`src/rtl/stage_sequencer.sv`:
```
// rtl/stage_sequencer.sv - pipeline-stage enable sequencer with stall, flush and in-flight count
// One token per accepted operation walks valid_q; stage k is enabled while its token is present and the pipe advances.
module stage_sequencer #(
   parameter  int NUM_STAGES = 4,
   localparam int CNT_W      = $clog2(NUM_STAGES + 1)
) (
   input  logic                  CLK,
   input  logic                  rst_n,
   input  logic                  start,
   input  logic                  mode,
   input  logic                  stall,
   input  logic                  flush,
   output logic                  start_ready,
   output logic [NUM_STAGES-1:0] stage_en,
   output logic                  done,
   output logic                  busy,
   output logic [CNT_W-1:0]      inflight
);

   localparam logic [1:0] ST_IDLE  = 2'd0;
   localparam logic [1:0] ST_RUN   = 2'd1;
   localparam logic [1:0] ST_FLUSH = 2'd2;

   logic [1:0]            state_q, state_d;
   logic [NUM_STAGES-1:0] valid_q, valid_d;
   logic [CNT_W-1:0]      inflight_q, inflight_d;
   logic                  advance;
   logic                  accept;

   assign advance     = ~stall & ~flush;
   // Single-shot mode only admits a new op once the pipe has fully drained.
   assign start_ready = advance & (state_q != ST_FLUSH) & (mode | (valid_q == '0));
   assign accept      = start & start_ready;
   assign stage_en    = valid_q & {NUM_STAGES{advance}};
   assign done        = stage_en[NUM_STAGES-1];
   assign busy        = (state_q != ST_IDLE);
   assign inflight    = inflight_q;

   always_comb begin
      valid_d    = valid_q;
      inflight_d = inflight_q;
      if (flush) begin
         valid_d    = '0;
         inflight_d = '0;
      end else if (!stall) begin
         valid_d    = {valid_q[NUM_STAGES-2:0], accept};
         inflight_d = inflight_q + {{(CNT_W-1){1'b0}}, accept} - {{(CNT_W-1){1'b0}}, done};
      end
   end

   always_comb begin
      state_d = state_q;
      if (flush) begin
         state_d = ST_FLUSH;
      end else begin
         case (state_q)
            ST_IDLE:  if (accept) state_d = ST_RUN;
            ST_RUN:   if (valid_d == '0) state_d = ST_IDLE;
            ST_FLUSH: state_d = ST_IDLE;
            default:  state_d = ST_IDLE;
         endcase
      end
   end

   always_ff @(posedge CLK or negedge rst_n) begin
      if (!rst_n) begin
         state_q    <= ST_IDLE;
         valid_q    <= '0;
         inflight_q <= '0;
      end else begin
         state_q    <= state_d;
         valid_q    <= valid_d;
         inflight_q <= inflight_d;
      end
   end

endmodule

```
`config.mk`:
```
export PLATFORM = ihp-sg13g2
export DESIGN_NAME = stage_sequencer
export DESIGN_NICKNAME = d
export VERILOG_FILES = /design/src/rtl/stage_sequencer.sv
export SDC_FILE = /design/constraint.sdc
export NUM_CORES = 1
export LEC_CHECK = 0
export BUFFER_PORTS_ARGS = -buffer_cell sg13g2_buf_4
export CAP_MARGIN = 20
export CORE_AREA = 20 20 83 86
export DETAILED_ROUTE_END_ITERATION = 8
export DIE_AREA = 0 0 103 106
export GPL_ROUTABILITY_DRIVEN = 0
export HOLD_SLACK_MARGIN = 0.12
export PLACE_DENSITY = 0.6
export SETUP_SLACK_MARGIN = 0.15
export SLEW_MARGIN = 30
export SYNTH_ARGS = -nofsm -noshare
export SYNTH_HDL_FRONTEND = slang
export SYNTH_SLANG_ARGS = --single-unit
export TNS_END_PERCENT = 5
```
`constraint.sdc`:
```
create_clock -name CLK -period 1.15 [get_ports CLK]
set_input_delay 0.0575 -clock CLK [delete_from_list [all_inputs] [get_ports CLK]]
set_output_delay 0.0575 -clock CLK [all_outputs]
set_load 0.005 [all_outputs]
```
[Yosys cells after proc, flatten, opt, wreduce, memory -nomap -nowiden]
Index checks and enable logic that the tools add are counted.
Storage, ports and cells
  flip-flop bits (word level): 9
  latch bits: 0
  bits in writable memories: 0
  bits in read-only memories: 0
  input bits: 6
  output and inout port bits: 10
  word-level logic and storage cells: 31
  memories: 0
Cells by class
  add/sub/neg operators: 2
  multiply operators: 0
  div/mod/pow operators: 0
  $lt $le $gt $ge: 0
  equality and inequality tests: 5
  shifts and indexed selects: 0
  muxes and demuxes: 8
  bitwise gates (word level): 8
  reductions and logical operators: 5
Operators by type and width (number)
  4-bit logical NOT: 2
  4-bit 2-to-1 mux: 2
  2-bit 2-to-1 mux: 3
  3-bit 2-to-1 mux: 2
  3-bit != test (second input constant): 2
  1-bit bitwise AND: 4
  4-bit bitwise AND: 1
  2-bit one-hot mux with 2 select lines: 1
  3-bit by 1-bit adder with 3-bit output: 1
  3-bit by 1-bit subtractor with 3-bit output: 1
  2-bit by 1-bit equality test with 1-bit output (second input constant): 1
  2-bit logical NOT: 1
  2-bit by 1-bit != test with 1-bit output (second input constant): 1
  2-bit != test (second input constant): 1
  1-bit NOT: 2
  2-bit AND reduction: 1
  2-bit nonzero test: 1
  1-bit OR: 1

[Longest topological paths before layout]
Gate-level depths: netlist of the first run.
  depth after elaboration: 11
  gate-level depth with buffers: 6
  gate-level depth less buffers: 4

[Worst setup path after synthesis of the first run]
Ideal clock, no wire load.
  path type: register to register
  from: reg valid_q[2]
  to: reg inflight_q[2] (netlist: inflight[2])
  library setup time: 0.124 ns
  data arrival time: 0.785 ns
  path slack: 0.241 ns
  stages on the path, launching flop included: 6
  buffers on the path: 1
  period minus slack after synthesis: 0.909 ns
  cell sequence: dfrbpq_1 > nor4_2 > or2_1 > buf_4 > a221oi_1 > or4_1
On the way
  longest elaborated chain between the ends: 8
RTL lines
  from (decl): line 25  | logic [NUM_STAGES-1:0] valid_q, valid_d;
  from (signal assigned): line 72  | valid_q <= valid_d;
  4-bit logical NOT: line 32  | assign start_ready = advance & (state_q != ST_FLUSH) & (mode | (valid_q == '0));
  1-bit OR: line 32
  1-bit bitwise AND: line 32
  1-bit bitwise AND: line 33  | assign accept = start & start_ready;
  3-bit by 1-bit adder with 3-bit output: line 47  | inflight_d = inflight_q + {{(CNT_W-1){1'b0}}, accept} - {{(CNT_W-1){1'b0}}, done};
  3-bit by 1-bit subtractor with 3-bit output: line 47
  3-bit 2-to-1 mux: line 45  | end else if (!stall) begin
  3-bit 2-to-1 mux: line 42  | if (flush) begin
  to (signal assigned): line 73  | inflight_q <= inflight_d;
  to (decl): line 26  | logic [CNT_W-1:0] inflight_q, inflight_d;
No other way between the ends. The select of a mux whose other input is x is not followed.
A chain may end at the register's enable or synchronous reset.

[Worst setup path after layout of the first run]
  from: reg valid_q[0]
  to: out start_ready
On the way
  longest elaborated chain between the ends: 3
RTL lines
  4-bit logical NOT: line 32
  1-bit OR: line 32
  1-bit bitwise AND: line 32
  to (decl): line 13  | output logic start_ready,
No other way between the ends.

==> results of run 1 <==
-- per-layer routing --
layer	global-route usage, %	share of wire, %	vias up	routed length [um]
Metal5	0	0	-	0
Metal4	0	3.1	0	74
Metal3	5.695	47	10	1126
Metal2	7.494	50	271	1179
Metal1	-	-	324	-
-- cell type report --
class                   instances  area share (%)
multi-input cells              58           41.64
flip-flops and latches          9           31.07
repair buffers                 29           24.65
clock buffers                   3           1.887
clock inverters                 1          0.3774
inverters                       1          0.3774
-- power by group through the flow --
stage / clock, uW / sequential [uW] / combinational (uW)
after floorplan: 0 / 438 / 38.3
after global placement: 0 / 439 / 60.6
after detailed placement: 0 / 439 / 60.4
after CTS: 123 / 433 / 67.5
after global routing: 134 / 432 / 80.2
final: 120 / 432 / 72.2
-- stage by stage --
step | total power [uW] | std cells | setup slack (ps) | hold WS [ps] | utilization [%]
after floorplan | 476.0 | 74 | 241.3 | 154.5 | -
after global placement | 499.7 | 88 | 216.7 | 241.6 | 34.47
after detailed placement | 499.4 | 88 | 181.8 | 242.4 | 34.47
after CTS | 623.0 | 96 | 160.3 | 129.0 | 36.92
after global routing | 647.0 | 101 | 99.62 | 140.3 | 38.22
final | 624.9 | 101 | 178.8 | 136.3 | 38.22
-- worst paths after layout --
check,startpoint,to,slack [ps]
worst max-delay path,valid_q[0],start_ready,180
worst min-delay path,stall,valid_q[2],140
worst max register to register,valid_q[0],inflight[2],190
worst min register to register,state_q[1],state_q[0],300
max in group asynchronous,rst_n,inflight[1],440
min in group asynchronous,rst_n,valid_q[2],440
-- worst max-delay path, cell delays in order, from the launching register on --
cell	delay, ps
dfrbpq_2	210
nor4_2	150
or2_1	140
and3_1	170
buf_8	80
-- state kept, by name, summed over array words and instances (netlist names) --
name,count
inflight,3
valid_q,4
state_q,2
-- kinds of logic after synthesis --
family,Yosys count
buffers and inverters,7
flip-flops,9
AO/OA/AOI/OAI,11
XOR/XNOR,1
AND/OR/NAND/NOR,46
-- cells in the final DEF, fill, tap and decap left out, drive strengths merged --
| master | instances |
|---|---|
| a21oi | 6 |
| a221oi | 1 |
| a22oi | 3 |
| and2 | 5 |
| and3 | 3 |
| and4 | 2 |
| buf | 29 |
| dfrbpq | 9 |
| dlygate4sd3 | 3 |
| inv | 2 |
| nand2 | 7 |
| nand2b | 7 |
| nand3 | 2 |
| nand3b | 1 |
| nand4 | 3 |
| nor2 | 4 |
| nor2b | 3 |
| nor3 | 3 |
| nor4 | 3 |
| o21ai | 1 |
| or2 | 2 |
| or4 | 1 |
| xnor2 | 1 |
-- repair_timing --
action | in CTS | in global routing
pin swaps | 1 | 2
setup endpoints to repair | 1 | 5
setup buffers | 1 | 5
hold endpoints to repair | 5 | 0
cloned | 0 | 0
hold buffers | 3 | 0
gates resized for setup | 2 | 3
==> results.py, run 1 <==
metrics = {
    "status": {
        "outcome": "finished clean",
    },
    "logic_synthesis": {
        "syn-num-nets": 80,
        "synth_compound_area_share_pct": 9.767,
        "netlist.top_cell.by_area": "dfrbpq_1",
        "synth.avg_cell_area_um2": 15.30,
        "synthMostInstantiatedCell": "dfrbpq_1",
        "synth_top_cell_area_share_pct": 38.95,
        "yosysSeqAreaShare_pct": 38.95,
        "synth.distinct_cells": 29,
        "synthTopCellsByCount": "9 x dfrbpq_1, 7 x nand2_1, 6 x a21oi_1",
        "syn_inst": 74,
        "synth_comb_area_leader": "simple AND/OR/NAND/NOR gates",
        "yosys.area_share.simple_pct": 41.99,
        "muxShareOfSynthArea_pct": 0,
        "ys.flop_type": "dfrbpq_1",
        "syn_area_um2": 1132,
        "synth_xor_xnor_area_share_pct": 1.282,
        "synthTopCellsByArea": "dfrbpq_1 39%, a21oi_1 4.8%, nand2_1 4.5%",
        "ys_warn_count": 1,
        "synth_seq_cells": 9,
    },
    "die": {
        "die_h_um": 106,
        "ios": 16,
        "nWellTaps": 0,
        "core_um2": 3774,
        "num_rows": 16,
        "die_w_um": 103,
        "initial_core_util_pct": 30.00,
        "die_area_um2": 10920,
    },
    "clock_tree": {
        "path_clk_slew_ps": 60,
        "clkLatencyLatePin_ps": 160,
        "h-tree-depth": 1,
        "cts_sinks": 9,
        "cts_buffers": 3,
        "tritoncts": "built",
        "clk_path_buf_depth": 2,
        "clock-root-buffer": "buf_2",
    },
    "route": {
        "vias_per_cell": 5.990,
        "drt_iter0_drc": 54,
        "drc": 0,
        "first_pass_iters": 4,
        "routed-via-count": 605,
        "antenna_left": 0,
        "wl_per_cell_um": 23.56,
        "wl_mm": 2.380,
    },
    "placed_design": {
        "dpl.hpwl_mm": 1.824,
        "portBuffers": 15,
        "placed_area_um2": 1301,
    },
    "sta": {
        "max_slew_margin_pct": 92.08,
        "drv_slew": 0,
        "max_slew.worst_pin.slew_ps": 198.6,
        "max_freq_ghz": 1.030,
        "period_share_pct": 84.45,
        "hold_viol": 0,
        "fin_skew_ps": 9.447,
        "drv_fanout": 0,
        "rsz0062_at_grt": "true",
        "setup_viol": 0,
        "finalSetupTns_ps": 0,
        "fin_crit_ps": 971.2,
    },
    "worst_setup_path": {
        "rr_worst_depth": 5,
        "crit_arrival_ps": 910,
        "critPathLaunchType": "register",
        "cp.required_ps": 1090,
        "worstPathMaxFanout": 4,
        "crit_path_end_kind": "primary output",
        "critical_path_class": "register to primary output",
    },
    "pwr": {
        "switching_share_pct": 16.56,
        "pwr-share-clk_pct": 19.2,
        "p_seq_share_pct": 69.2,
        "internal_power_uw": 521.2,
        "p_leak_uw": 0.1528,
        "ir_drop_uv": 4412,
        "pwr_density_cell_nw_per_um2": 433.2,
        "combPwrFrac_pct": 11.6,
        "p_sw_uw": 103.5,
    },
    "cells_and_area": {
        "synthToLayoutAreaGrowth_pct": 27.40,
        "n_antenna_cell": 0,
        "multiInputGateArea_um2": 600.6,
        "seq_area_um2": 448.2,
        "stdcell_area_um2": 1442,
        "fin_nets": 108,
        "drive_gt1_share_pct": 27.72,
        "nFillCells": 251,
    },
    "worst_hold_path": {
        "hold_class": "input pin to register",
        "hold_depth": 3,
    },
    "global_route": {
        "grt_overflow_total": 0,
        "grt_pass1_vias": 616,
        "grt_start_max_net_pins": 9,
        "grtUsageTotal_pct": 3.237,
        "grt_pass1_wl_mm": 3.816,
        "antenna_found_initial": 0,
    },
    "job": {
        "drv_cap": 0,
    },
}
Power figures use the tool's default switching activity.
==> run 2, diff against run 1 <==
Settings changed: ABC_AREA from default to 1, PLACE_DENSITY 0.6 to 0.54.
Clock period 1.15 ns to 1 ns, I/O delays scaled along.
==> results.py, run 2 <==
metrics = {
    "global_route": {
        "grtUsageTotal_pct": 2.572,
        "grt_overflow_total": 0,
        "grt_pass1_wl_mm": 3.038,
        "antenna_found_initial": 0,
        "grt_start_max_net_pins": 7,
        "grt_pass1_vias": 525,
    },
    "logic_synthesis": {
        "synth.distinct_cells": 21,
        "synthTopCellsByCount": "14 x inv_1, 9 x dfrbpq_1, 8 x nand2_1",
        "netlist.top_cell.by_area": "dfrbpq_1",
        "ys_warn_count": 1,
        "syn-num-nets": 71,
        "synth_seq_cells": 9,
        "synth_top_cell_area_share_pct": 47.93,
        "synthTopCellsByArea": "dfrbpq_1 48%, inv_1 8.3%, nand2_1 6.3%",
        "syn_inst": 65,
        "yosysSeqAreaShare_pct": 47.93,
        "synth_compound_area_share_pct": 7.495,
        "muxShareOfSynthArea_pct": 0,
        "synth.avg_cell_area_um2": 14.15,
        "yosys.area_share.simple_pct": 29.98,
        "synthMostInstantiatedCell": "inv_1",
        "synth_xor_xnor_area_share_pct": 3.156,
        "ys.flop_type": "dfrbpq_1",
        "syn_area_um2": 919.9,
        "synth_comb_area_leader": "simple AND/OR/NAND/NOR gates",
    },
    "clock_tree": {
        "cts_buffers": 3,
        "tritoncts": "built",
        "h-tree-depth": 1,
        "cts_hold_buf": 1,
        "clk_path_buf_depth": 2,
        "path_clk_slew_ps": 60,
        "clkLatencyLatePin_ps": 160,
        "cts_sinks": 9,
        "clock-root-buffer": "buf_2",
    },
    "cells_and_area": {
        "largest_reg_flops": 4,
        "fin_nets": 102,
        "synthToLayoutAreaGrowth_pct": 38.46,
        "n_antenna_cell": 0,
        "post-route-util_pct": 33.75,
        "layout_common_cells": "15 x buf_4, 14 x inv_1, 11 x buf_1",
        "final_common_cell": "buf_4",
        "drive_gt1_share_pct": 35.79,
        "largest-register": "valid_q",
    },
    "die": {
        "nWellTaps": 0,
        "ios": 16,
        "die_area_um2": 10920,
        "die_h_um": 106,
        "die_w_um": 103,
        "num_rows": 16,
        "initial_core_util_pct": 24.38,
        "core_um2": 3774,
    },
    "sta": {
        "whs_ps": 83.93,
        "drv_slew": 0,
        "finalWorstSetupSlack_ps": -5.859,
        "hold_viol": 0,
        "max_slew_margin_pct": 93.12,
        "period_share_pct": 100.6,
        "rsz0062_at_grt": "true",
        "max_slew.worst_pin.slew_ps": 172.4,
        "max_freq_ghz": 0.9942,
        "setup_viol": 1,
        "drv_fanout": 0,
        "fin_crit_ps": 1006,
        "fin_skew_ps": 8.040,
    },
    "route": {
        "antenna_left": 0,
        "highest_layer": "Metal3",
        "routed-wl-metal3_um": 813,
        "wl_mm": 1.813,
        "first_pass_iters": 3,
        "vias_per_cell": 4.853,
        "dr_wl_metal4_um": 0,
        "drc": 0,
        "routed-via-count": 461,
        "wl_metal2_um": 999,
        "drt_iter0_drc": 15,
        "wl_per_cell_um": 19.08,
    },
    "worst_setup_path": {
        "critical_path_class": "register to register",
        "regToRegSetupSlack_ps": -6,
        "cp.required_ps": 1040,
        "worstPathMaxFanout": 4,
        "critPathLaunchType": "register",
        "crit_arrival_ps": 1050,
        "crit_path_end_kind": "register",
    },
    "pwr": {
        "p_leak_uw": 0.1612,
        "pwr_density_cell_nw_per_um2": 545.9,
        "ir_drop_uv": 4143,
    },
    "job": {
        "drv_cap": 0,
    },
    "worst_hold_path": {
        "hold_class": "input pin to register",
    },
    "placed_design": {
        "portBuffers": 15,
        "dpl.hpwl_mm": 1.540,
    },
    "status": {
        "outcome": "finished, violations left",
        "violations": "setup timing",
    },
}
-- run 2: final timing paths --
| check | startpoint | to | cells after the start |
|---|---|---|---|
| worst min-delay path | flush | state_q[1] | 2 |
| worst max-delay path | valid_q[1] | inflight[2] | 10 |
| max in group asynchronous | rst_n | valid_q[1] | 3 |
| worst min register to register | state_q[0] | state_q[0] | 2 |
| worst max register to register | valid_q[1] | inflight[2] | 10 |
| min in group asynchronous | rst_n | inflight[2] | 2 |
-- run 2: repair_timing --
item / in CTS / in global routing
endpoints found under the setup margin: 4 / 7
setup buffers: 1 / 0
pin swaps: 2 / 0
gates resized for setup: 3 / 1
gates cloned: 0 / 0
hold endpoints to repair: 4 / 1
-- run 2: worst max-delay path, stage by stage, from the launching register on --
cell and delay (ps):
dfrbpq_1 180, nor2_1 80, nand2_2 60, nand2_2 40, nand3_1 120, nand2_2 80
xnor2_1 110, nand2_2 80, nand2_2 40, nand2_2 50, a21oi_2 60
-- run 2: cell type report --
cell class / instances / area [um2]
Inverter: 15 / 85.28
Clock inverter: 1 / 5.443
Sequential cell: 9 / 442.7
Timing Repair Buffer: 28 / 323.0
Clock buffer: 3 / 27.22
Fill cell: 265 / 2500
Multi-Input combinational cell: 39 / 390.1
-- run 2: per-stage QoR --
stage	instance area, um2	cells	power, uW	setup slack (ps)	TNS (ps)
after floorplan	930.8	65	524.9	39.11	0
after global placement	1207	89	558.7	-22.32	-51.44
final	1274	95	695.3	-5.859	-5.859
after global routing	1274	95	716.0	-127.6	-311.2
after CTS	1272	95	699.7	-36.49	-47.96
after detailed placement	1207	89	559.4	-50.86	-73.88
-- run 2: logic make-up after synthesis --
kind of cell              count (synthesis)
buffers and inverters                    17
AOI/OAI and AO/OA                         7
xor gates and xnor gates                  2
DFF                                       9
and+or+nand+nor                          30
-- run 2: per-layer routing --
metal / vias to the layer above / global-route usage (%)
Metal1: 266 / -
Metal2: 195 / 6.207
Metal3: 0 / 4.345
Metal4: 0 / 0
Metal5: - / 0
-- run 2: report_power, final --
group / internal (uW) / switching [uW]
Sequential: 491 / 2.58
Combinational: 30.9 / 29.1
Clock: 62.6 / 78.6
==> run 3, diff against run 2 <==
Settings changed: PLACE_DENSITY 0.54 to 0.55.
Clock period 1 ns to 0.9 ns, I/O delays scaled along.
==> results.py, run 3 (synthesized netlist as in run 2, its figures left out) <==
metrics = {
    "status": {
        "outcome": "finished, violations left",
        "violations": "setup timing",
    },
    "die": {
        "ios": 16,
        "die_w_um": 103,
        "die_area_um2": 10920,
        "core_um2": 3774,
        "die_h_um": 106,
        "num_rows": 16,
        "nWellTaps": 0,
        "initial_core_util_pct": 24.38,
    },
    "route": {
        "antenna_left": 0,
        "wl_mm": 1.967,
        "routed-via-count": 485,
        "first_pass_iters": 4,
        "drc": 0,
        "drt_iter0_drc": 5,
        "wl_per_cell_um": 18.73,
        "vias_per_cell": 4.619,
    },
    "sta": {
        "setup_viol": 3,
        "drv_slew": 0,
        "rsz0062_at_grt": "true",
        "max_slew.worst_pin.slew_ps": 154.0,
        "fin_crit_ps": 1005,
        "finalWorstSetupSlack_ps": -105.3,
        "max_freq_ghz": 0.9947,
        "period_share_pct": 111.7,
        "hold_viol": 0,
        "finalSetupTns_ps": -296.8,
        "max_slew_margin_pct": 93.86,
        "fin_skew_ps": 3.291,
        "drv_fanout": 0,
        "whs_ps": 141.3,
    },
    "clock_tree": {
        "clkLatencyLatePin_ps": 160,
        "clk_path_buf_depth": 2,
        "cts_buffers": 3,
        "path_clk_slew_ps": 60,
        "tritoncts": "built",
        "clock-root-buffer": "buf_2",
        "h-tree-depth": 1,
        "cts_sinks": 9,
    },
    "placed_design": {
        "portBuffers": 15,
        "place_ws_ps": -101.8,
        "dpl.hpwl_mm": 1.697,
    },
    "pwr": {
        "ir_drop_uv": 3193,
        "total_power_uw": 784.7,
        "pwr_density_cell_nw_per_um2": 558.1,
        "p_leak_uw": 0.1561,
    },
    "cells_and_area": {
        "layout_common_cells": "19 x buf_1, 13 x inv_1, 12 x buf_4",
        "fin_nets": 112,
        "largest-register": "valid_q",
        "largest_reg_flops": 4,
        "final_common_cell": "buf_1",
        "n_antenna_cell": 0,
        "synthToLayoutAreaGrowth_pct": 52.86,
        "post-route-util_pct": 37.26,
        "drive_gt1_share_pct": 40.00,
    },
    "global_route": {
        "grt_pass1_vias": 555,
        "grt_pass1_wl_mm": 3.225,
        "antenna_found_initial": 0,
        "grt_overflow_total": 0,
        "grt_start_max_net_pins": 6,
        "grtUsageTotal_pct": 2.717,
    },
    "worst_hold_path": {
        "hold_class": "input pin to register",
    },
    "job": {
        "drv_cap": 0,
    },
    "worst_setup_path": {
        "worstPathMaxFanout": 3,
        "critical_path_class": "register to register",
        "critPathLaunchType": "register",
        "cp.required_ps": 930,
        "crit_arrival_ps": 1040,
        "crit_path_end_kind": "register",
    },
}
==> run 3: changes by cell type in the layout (fill, tap and decap cells not counted), sizes merged <==
cell | previous run | this run
buf | 30 | 40
==> run 3: worst paths after layout <==
path                            slack [ps]  depth (start not counted)         from          end
worst max-delay path                  -110                          9   valid_q[2]   state_q[0]
worst min-delay path                   140                          3        flush   state_q[1]
worst max register to register        -110                          9   valid_q[2]   state_q[0]
worst min register to register         380                          3  inflight[0]  inflight[0]
max in group asynchronous              240                          3        rst_n   state_q[0]
min in group asynchronous              450                          2        rst_n   state_q[1]
==> run 3: cell type report <==
cell class              count  area [um2]
repair buffers             38       440.9
fillers                   258        2368
clock inverters             1       5.443
multi-input cells          39       397.4
clock buffers               3       27.22
inverters                  15       87.09
flip-flops and latches      9       448.2
==> run 3: metrics by stage <==
stage	cell area, um2	std cells
floorplan	930.8	65
CTS	1330	102
global placement	1257	96
detailed placement	1257	96
global route	1406	105
finish	1406	105
==> run 3: worst max-delay path, cell delays in order (launching register included) <==
cell and delay (ps):
dfrbpq_2 200, nor2_2 60, nand2_2 50, nand2_2 40
nand3_1 120, buf_2 110, o21ai_1 50, nand2b_1 100
nand4_1 100, o21ai_1 60
==> run 3: power breakdown <==
group | switching [uW] | internal, uW
clock network | 88.3 | 69.6
logic | 34.9 | 41.5
registers | 2.96 | 547
==> run 3: timing repair <==
item / CTS / global route
endpoints found under the setup margin: 8 / 8
pin swaps: 2 / 5
endpoints found under the hold margin: 4 / 0
setup buffers: 1 / 3
hold buffers: 1 / 0
gates resized for setup: 4 / 12
==> run 3: metal layers <==
metal   vias up  GRT usage (%)  wire [um]
Metal1      284              -          -
Metal2      201          6.253        988
Metal3        0          4.806        979
Metal4        0              0          0
Metal5        -              0          0
